[src/rtl/pipe_pkg.sv]
// Shared definitions for the 5-stage MIPS pipeline: datapath width,
// the NOP encoding used for IF/ID bubbles, and the fetch-stage state type.
package pipe_pkg;

    localparam int unsigned XLEN      = 32;
    localparam logic [31:0] NOP_INSTR = 32'h0000_0000;

    typedef enum logic {
        FETCH = 1'b0,
        HOLD  = 1'b1
    } fetch_state_e;

endpackage

[src/rtl/sat_counter.sv]
// Saturating up-counter used for performance reporting; sticks at all-ones.
module sat_counter #(
    parameter int unsigned WIDTH = 16
) (
    input  logic             clk,
    input  logic             reset,
    input  logic             inc,
    output logic [WIDTH-1:0] count
);

    logic [WIDTH-1:0] count_q;

    // Count qualified events, holding once every bit is set.
    always_ff @(posedge clk) begin
        if (reset) begin
            count_q <= '0;
        end else if (inc && (count_q != {WIDTH{1'b1}})) begin
            count_q <= count_q + WIDTH'(1);
        end
    end

    assign count = count_q;

endmodule

[src/rtl/if_fetch_stage.sv]
// Instruction-fetch stage with IF/ID pipeline register. Owns the PC, talks to a
// variable-latency instruction memory, parks an instruction that returns while
// the pipeline is stalled, and counts stall / flush cycles.
module if_fetch_stage #(
    parameter int unsigned      XLEN     = pipe_pkg::XLEN,
    parameter logic [XLEN-1:0]  RESET_PC = '0,
    parameter int unsigned      CNT_W    = 16
) (
    input  logic             clk,
    input  logic             reset,
    input  logic             pc_write,
    input  logic             if_id_write,
    input  logic             flush,
    input  logic [XLEN-1:0]  branch_target,
    output logic             imem_req,
    output logic [XLEN-1:0]  imem_addr,
    input  logic             imem_ready,
    input  logic [31:0]      imem_rdata,
    output logic [XLEN-1:0]  pc,
    output logic [31:0]      if_id_instr,
    output logic [XLEN-1:0]  if_id_pc4,
    output logic             if_id_valid,
    output logic [CNT_W-1:0] stall_cycles,
    output logic [CNT_W-1:0] flush_count
);

    import pipe_pkg::*;

    fetch_state_e    state_q, state_d;
    logic [XLEN-1:0] pc_q, pc_d;
    logic [31:0]     instr_q, instr_d;
    logic [XLEN-1:0] pc4_q, pc4_d;
    logic            valid_q, valid_d;
    logic [31:0]     buf_q, buf_d;

    logic            advance;
    logic [XLEN-1:0] pc_plus4;

    assign advance  = pc_write & if_id_write;
    assign pc_plus4 = pc_q + XLEN'(4);

    // Next-state decode: flush beats stall, stall beats normal advance.
    always_comb begin
        state_d = state_q;
        pc_d    = pc_q;
        instr_d = instr_q;
        pc4_d   = pc4_q;
        valid_d = valid_q;
        buf_d   = buf_q;
        case (state_q)
            FETCH: begin
                if (flush) begin
                    // Redirect; whatever memory returns this cycle is wrong-path.
                    pc_d    = branch_target;
                    instr_d = NOP_INSTR;
                    pc4_d   = '0;
                    valid_d = 1'b0;
                end else if (imem_ready) begin
                    if (advance) begin
                        instr_d = imem_rdata;
                        pc4_d   = pc_plus4;
                        valid_d = 1'b1;
                        pc_d    = pc_plus4;
                    end else begin
                        // Memory answered during a stall: keep the word, stop requesting.
                        buf_d   = imem_rdata;
                        state_d = HOLD;
                    end
                end else if (if_id_write) begin
                    // Nothing arrived but ID is consuming: hand it a bubble.
                    instr_d = NOP_INSTR;
                    pc4_d   = '0;
                    valid_d = 1'b0;
                end
            end
            HOLD: begin
                if (flush) begin
                    pc_d    = branch_target;
                    instr_d = NOP_INSTR;
                    pc4_d   = '0;
                    valid_d = 1'b0;
                    state_d = FETCH;
                end else if (advance) begin
                    instr_d = buf_q;
                    pc4_d   = pc_plus4;
                    valid_d = 1'b1;
                    pc_d    = pc_plus4;
                    state_d = FETCH;
                end
            end
            default: state_d = FETCH;
        endcase
    end

    // Control state, PC and IF/ID register; reset discards any pending fetch.
    always_ff @(posedge clk) begin
        if (reset) begin
            state_q <= FETCH;
            pc_q    <= RESET_PC;
            instr_q <= NOP_INSTR;
            pc4_q   <= '0;
            valid_q <= 1'b0;
        end else begin
            state_q <= state_d;
            pc_q    <= pc_d;
            instr_q <= instr_d;
            pc4_q   <= pc4_d;
            valid_q <= valid_d;
        end
    end

    // Holding buffer is pure data; it is only read after being written in FETCH.
    always_ff @(posedge clk) begin
        buf_q <= buf_d;
    end

    // Request is suppressed while reset is asserted so it rises on the first free cycle.
    assign imem_req    = (state_q == FETCH) & ~reset;
    assign imem_addr   = pc_q;
    assign pc          = pc_q;
    assign if_id_instr = instr_q;
    assign if_id_pc4   = pc4_q;
    assign if_id_valid = valid_q;

    sat_counter #(.WIDTH(CNT_W)) u_stall_cnt (
        .clk   (clk),
        .reset (reset),
        .inc   (~if_id_write),
        .count (stall_cycles)
    );

    sat_counter #(.WIDTH(CNT_W)) u_flush_cnt (
        .clk   (clk),
        .reset (reset),
        .inc   (flush),
        .count (flush_count)
    );

endmodule

[config.mk]
export PLATFORM = ihp-sg13g2
export DESIGN_NAME = if_fetch_stage
export DESIGN_NICKNAME = d
export VERILOG_FILES = /design/src/rtl/pipe_pkg.sv /design/src/rtl/sat_counter.sv /design/src/rtl/if_fetch_stage.sv
export SDC_FILE = /design/constraint.sdc
export NUM_CORES = 1
export LEC_CHECK = 0
export ABC_AREA = 1
export BUFFER_PORTS_ARGS = -buffer_cell sg13g2_buf_2
export CELL_PAD_IN_SITES_DETAIL_PLACEMENT = 1
export CELL_PAD_IN_SITES_GLOBAL_PLACEMENT = 2
export CORE_MARGIN = 25
export CORE_UTILIZATION = 31
export DETAILED_ROUTE_END_ITERATION = 10
export GPL_ROUTABILITY_DRIVEN = 0
export HOLD_SLACK_MARGIN = 0.12
export PLACE_DENSITY = 0.79
export SETUP_SLACK_MARGIN = 0.1
export SLEW_MARGIN = 40
export SYNTH_ARGS = -nofsm -noshare
export SYNTH_HDL_FRONTEND = slang
export SYNTH_SLANG_ARGS = --single-unit
export TNS_END_PERCENT = 100
[constraint.sdc]
create_clock -name clk -period 2.1 [get_ports clk]
set_clock_uncertainty 0.1 [all_clocks]
set_input_delay 0.63 -clock clk [delete_from_list [all_inputs] [get_ports clk]]
set_output_delay 0.63 -clock clk [all_outputs]
set_load 0.005 [all_outputs]
==> results.json, run 1 <==
{
  "cts_hold_buffers": 0,
  "dp_cells": 1199,
  "drtAntennaViolNets": 0,
  "period_share": 1.179,
  "final_cells": 1325,
  "cts_sinks": 162,
  "dp_slack_ns": -0.1903,
  "cts_root_buf": "buf_8",
  "final_cell_area_sq_mm": 0.01966,
  "antenna_found_initial": 0,
  "drc": 0,
  "grt_pass1_vias": 7497,
  "cts_buffers": 49,
  "netlist_area_sq_mm": 0.01349,
  "grt_first_pass_wirelength_mm": 54.72,
  "cts_tree": "built",
  "critPathSlowestCell": "dfrbpq_2",
  "drtIter0Drc": 251,
  "grtUsageTotal": 0.07263,
  "tap_cells": 0,
  "fp.dieH_microns": 258.6,
  "ys_types": 25,
  "overflow": 0,
  "post_drt_wl_per_cell_microns": 28.35,
  "leakage_nw": 1425,
  "hpwl_mm": 29.21,
  "diodes": 0,
  "totalWireLength_mm": 37.56,
  "seq_area_sq_mm": 0.007951,
  "endpoint_kind": "flip-flop",
  "htree_levels": 5,
  "rows": 54,
  "final-setup-viol-count": 38,
  "hold_viol_final": 0,
  "peakVddDrop_v": 0.01011,
  "initial_core_util": 0.3179,
  "crit_path_start_kind": "flip-flop",
  "grt_max_degree": 17,
  "dr.pass1.iters": 4,
  "drive_above_1_share": 0.3268,
  "io_pins": 232,
  "multi_input_area_sq_mm": 0.004982,
  "r2r_cells": 30,
  "postSynthCellCount": 784,
  "die_area_sq_mm": 0.06686,
  "drv_fanout": 1,
  "hold_path_depth": 2,
  "clkTransAtPathRegs_ns": 0.03,
  "crit_required_ns": 2.23,
  "worst_slew_pin_slew_ns": 0.3151,
  "fin_ws_ns": -0.3754,
  "slew_headroom": 0.8743,
  "fin_crit_ns": 2.475,
  "via_count": 6895,
  "synth_seq_cells": 162,
  "timing.critical_path.arrival_ns": 2.61,
  "dpl-instance-area_sq_mm": 0.01701,
  "clockBufferDepth": 3,
  "path_max_fanout": 3,
  "status": "finished with violations",
  "critPathKind": "reg2reg",
  "drv_slew": 0,
  "syn_avg_cell_area_sq_um": 17.20,
  "die_w_microns": 258.6,
  "path_common_cell": "buf_1",
  "rsz0062_at_grt": "true",
  "hold_ws_ns": 0.2006,
  "vias_per_cell": 5.204,
  "coreArea_sq_mm": 0.04242,
  "slowest_delay_ns": 0.19,
  "total_power_mw": 8.358,
  "timing.fmax_ghz": 0.4040,
  "syn_to_final_growth_pct": 45.80,
  "drv_cap": 0,
  "yosysSeqAreaShare": 0.5886,
  "port_buffers": 231,
  "failed_checks": "fanout limit, setup timing",
  "insertion_delay_ns": 0.38,
  "fin_nets": 1394,
  "n_fill_cell": 2950,
  "yosysWarnings": 1,
  "hold_class": "reg2reg",
  "power.density_mw_per_mm2": 425.1
}
==> synth_stat cells <==
master	number	share of area
nand2_1	56	0.030
nor4_1	1	0.00081
nand2b_1	5	0.0034
mux2_1	32	0.043
nand4_1	7	0.0057
nand3b_1	2	0.0019
nand2_2	2	0.0016
nand3_1	13	0.0087
dfrbpq_1	162	0.59
and2_1	1	0.00067
and4_1	1	0.0011
buf_4	2	0.0022
nor2b_1	16	0.011
nor3_1	29	0.020
a221oi_1	1	0.0011
and3_1	1	0.00094
o21ai_1	63	0.042
a22oi_1	64	0.051
xnor2_1	3	0.0032
nor3_2	5	0.0061
inv_1	60	0.024
tiehi	1	0.00054
buf_1	77	0.041
nor2_1	78	0.042
a21oi_1	102	0.069
==> critical path: cells and delay by family (launching register included) <==
family	cells	cell delay [ns]
buf+inv	23	1.56
compound gates	2	0.19
flops	1	0.19
simple gates	5	0.30
==> what timing repair did <==
item	CTS	global route
pin swaps	10	43
setup buffers	41	33
setup endpoints to repair	26	67
gates resized for setup	13	129
==> path summary, 6_finish.rpt <==
kind | slack (ns) | endpoint | from
setup / recovery | -0.38 | imem_addr[7]$_SDFFE_PP0P_ | imem_addr[2]$_SDFFE_PP0P_
setup reg to reg | -0.38 | imem_addr[7]$_SDFFE_PP0P_ | imem_addr[2]$_SDFFE_PP0P_
hold reg to reg | 0.20 | if_id_pc4[20]$_SDFFE_PP0P_ | if_id_pc4[20]$_SDFFE_PP0P_
hold / removal | 0.20 | if_id_pc4[20]$_SDFFE_PP0P_ | if_id_pc4[20]$_SDFFE_PP0P_
==> kinds of logic after synthesis <==
kind of cell              count (synthesis)  synth area share
buffers and inverters                   139           0.06782
other                                     1         0.0005382
AOI/OAI and AO/OA                       230            0.1636
muxes                                    32           0.04306
and+or+nand+nor                         217            0.1332
xor gates and xnor gates                  3          0.003229
DFF                                     162            0.5886
==> report_power, final <==
part,internal (mW),total (mW),switching [mW]
combinational,0.249,0.535,0.286
clock,2.27,3.31,1.04
sequential,4.43,4.51,0.0845
total,6.94,8.36,1.41
==> stage by stage <==
| stage | util | TNS, ns |
|---|---|---|
| CTS | 0.4449 | -2.392 |
| global placement | 0.4009 | -1.023 |
| finish | 0.4635 | -8.881 |
| global route | 0.4635 | -15.68 |
| detailed placement | 0.4009 | -1.899 |
| floorplan | - | -1.778 |
==> cell usage in the layout, fill, tap and decap left out <==
master	instances
buf_2	255
tiehi	162
dfrbpq_1	154
buf_1	137
a21oi_1	100
a22oi_1	64
o21ai_1	63
buf_8	47
inv_1	45
nor2_1	44
nand2_1	39
nor2_2	34
mux2_1	32
nor3_2	21
nand2_2	19
buf_16	16
nor3_1	13
nand3_1	13
inv_2	13
nor2b_2	11
dfrbpq_2	8
nand4_1	7
nor2b_1	5
nand2b_1	5
inv_4	4
xnor2_1	3
nand3b_1	2
a21oi_2	2
buf_4	2
nor4_1	1
and4_1	1
a221oi_1	1
and3_1	1
and2_2	1
==> layout make-up <==
| cell class | instances | share of cell area |
|---|---|---|
| Clock buffer | 50 | 0.07687 |
| Clock inverter | 2 | 0.0005537 |
| Inverter | 60 | 0.01892 |
| Multi-Input combinational cell | 482 | 0.2534 |
| Sequential cell | 162 | 0.4044 |
| Tie cell | 162 | 0.05980 |
| Timing Repair Buffer | 407 | 0.1861 |
==> per-layer routing <==
metal	up-vias	track usage	wire length (microns)
Metal1	3728	-	-
Metal2	3107	0.1687	19350
Metal3	60	0.1259	17870
Metal4	0	0	343
Metal5	-	0	0
==> flip-flops by register name, summed over array words and instances, names as in the netlist <==
signal,count
u_flush_cnt.count,16
imem_addr,32
if_id_pc4,32
if_id_valid,1
buf_q,32
state_q,1
u_stall_cnt.count,16
if_id_instr,32
Note: power is estimated with default switching activity, not from simulation.
==> inputs of run 2 (changes only) <==
--- a/config.mk
+++ b/config.mk
@@ -15,7 +15,7 @@
 export GPL_ROUTABILITY_DRIVEN = 0
 export HOLD_SLACK_MARGIN = 0.12
 export PLACE_DENSITY = 0.79
-export SETUP_SLACK_MARGIN = 0.1
+export SETUP_SLACK_MARGIN = 0.05
 export SLEW_MARGIN = 40
 export SYNTH_ARGS = -nofsm -noshare
 export SYNTH_HDL_FRONTEND = slang
==> run 2 against run 1 <==
The run still ends with fanout limit, setup timing unresolved. Clock-buffer cell count stayed put. Sequential power hardly changed. Global-route usage is 0.38 points lower. Final cell count is 3.3% lower. First-iteration DRC count is 5.2% lower. Via count is 4.2% lower. Non-clock buffer count is 44 lower. Sequential share of layout area is 1.3 points higher. Total power is 0.19% lower. Register-to-register slack better by 0.23 ns. Clock power hardly changed. Largest cell class unchanged. Highest routed layer unchanged.
==> results.json, run 2 (synthesis results as in run 1) <==
{
  "path_cells": "nand2_2 -> nor3_2 -> nand4_1 -> buf_2 -> nor3_2 -> nand4_1 -> nor3_2 -> nand4_1 -> buf_2 -> nor3_2 -> nand4_1 -> nor3_2 -> nand2_2 -> o21ai_1 -> nand2_2 -> a21oi_1",
  "cts_sinks": 162,
  "crit_required_ns": 2.24,
  "timing.critical_path.arrival_ns": 2.38,
  "antenna_found_initial": 0,
  "hold_class": "reg2reg",
  "critPathKind": "reg2reg",
  "drive_above_1_share": 0.2966,
  "cts_tree": "built",
  "htree_levels": 5,
  "totalWireLength_mm": 35.62,
  "grtUsageTotal": 0.06887,
  "clockBufferDepth": 3,
  "path_max_fanout": 4,
  "hpwl_mm": 28.74,
  "cts_buffers": 49,
  "rows": 54,
  "failed_checks": "fanout limit, setup timing",
  "power.density_mw_per_mm2": 437.6,
  "via_count": 6606,
  "drv_cap": 0,
  "insertion_delay_ns": 0.37,
  "dpl-instance-area_sq_mm": 0.01701,
  "drtIter0Drc": 238,
  "io_pins": 232,
  "period_share": 1.067,
  "grt_first_pass_wirelength_mm": 52.12,
  "layout_commonest_cell": "buf_2",
  "die_w_microns": 258.6,
  "crit_path_start_kind": "flip-flop",
  "worst_slew_pin_slew_ns": 0.3522,
  "fin_nets": 1350,
  "tap_cells": 0,
  "rsz0062_at_grt": "true",
  "dr.pass1.iters": 4,
  "clkTransAtPathRegs_ns": 0.03,
  "fin_ws_ns": -0.1410,
  "fp.dieH_microns": 258.6,
  "post_drt_wl_per_cell_microns": 27.81,
  "grt_pass1_vias": 7346,
  "slowest_delay_ns": 0.19,
  "drv_slew": 0,
  "dp_slack_ns": -0.1593,
  "endpoint_kind": "flip-flop",
  "final_cell_area_sq_mm": 0.01906,
  "final_cell_mix": "buf_2 (242), tiehi (162), dfrbpq_1 (155), buf_1 (111), a21oi_1 (100)",
  "final-setup-viol-count": 16,
  "die_area_sq_mm": 0.06686,
  "path_common_cell": "nor3_2",
  "fin_setup_tns_ns": -1.485,
  "hold_ws_ns": 0.2014,
  "critPathSlowestCell": "dfrbpq_2",
  "drtAntennaViolNets": 0,
  "diodes": 0,
  "leakage_nw": 1459,
  "drv_fanout": 1,
  "total_power_mw": 8.342,
  "grt_max_degree": 17,
  "slew_headroom": 0.8595,
  "drc": 0,
  "timing.fmax_ghz": 0.4462,
  "hold_viol_final": 0,
  "coreArea_sq_mm": 0.04242,
  "fin_crit_ns": 2.241,
  "overflow": 0,
  "port_buffers": 231,
  "syn_to_final_growth_pct": 41.36,
  "status": "finished with violations",
  "peakVddDrop_v": 0.003989,
  "vias_per_cell": 5.157,
  "cts_root_buf": "buf_8",
  "initial_core_util": 0.3179
}
-- run 2: changes by cell type in the layout (fill, tap and decap cells not counted), moves of 2 or more --
cell	delta
buf_1	-26
buf_2	-13
nor2_1	+10
nor2_2	-10
nand2_1	+8
nand2_2	-8
nor3_1	+8
nor3_2	-8
buf_8	-7
inv_1	+6
inv_4	-4
buf_4	+2
inv_2	-2
-- run 2: path summary, 6_finish.rpt --
| path | from | end | slack (ns) | depth (start not counted) |
|---|---|---|---|---|
| hold reg to reg | if_id_pc4[11]$_SDFFE_PP0P_ | if_id_pc4[11]$_SDFFE_PP0P_ | 0.20 | 2 |
| hold / removal | if_id_pc4[11]$_SDFFE_PP0P_ | if_id_pc4[11]$_SDFFE_PP0P_ | 0.20 | 2 |
| setup reg to reg | imem_addr[3]$_SDFFE_PP0P_ | if_id_pc4[30]$_SDFFE_PP0P_ | -0.14 | 16 |
| setup / recovery | imem_addr[3]$_SDFFE_PP0P_ | if_id_pc4[30]$_SDFFE_PP0P_ | -0.14 | 16 |
-- run 2: power by group --
group / internal (mW) / switching [mW]
sequential: 4.43 / 0.0838
combinational: 0.249 / 0.278
clock: 2.27 / 1.04
-- run 2: critical path, delay by kind of cell (launching register included) --
family / cells / cell delay [ns]
AO/OA/AOI/OAI: 2 / 0.22
AND/OR/NAND/NOR: 12 / 1.37
flip-flops: 1 / 0.19
buffers and inverters: 2 / 0.22
-- run 2: layer usage --
metal	up-vias	track usage	wire length [microns]
Metal2	2944	0.1604	18460
Metal1	3641	-	-
Metal3	21	0.1190	17030
Metal5	-	0	0
Metal4	0	0	130
-- run 2: through the flow --
stage | cells | util
after floorplan | 945 | -
after global placement | 1198 | 0.4010
after detailed placement | 1198 | 0.4010
after CTS | 1255 | 0.4379
after global routing | 1281 | 0.4494
final | 1281 | 0.4494
-- run 2: repair_timing --
| action | CTS | global route |
|---|---|---|
| setup buffers | 5 | 40 |
| hold buffers | 0 | 0 |
| hold endpoints to repair | 0 | 0 |
| gates resized for setup | 2 | 75 |
| pin swaps | 4 | 32 |
| endpoints found under the setup margin | 19 | 51 |
-- run 2: final cells by class --
| class | count | area [sq um] |
|---|---|---|
| tie cells | 162 | 1176 |
| flip-flops and latches | 162 | 7949 |
| clock buffers | 50 | 1511 |
| clock inverters | 2 | 10.89 |
| multi-input cells | 482 | 4854 |
| inverters | 60 | 346.6 |
| fillers | 2963 | 23360 |
| repair buffers | 363 | 3217 |
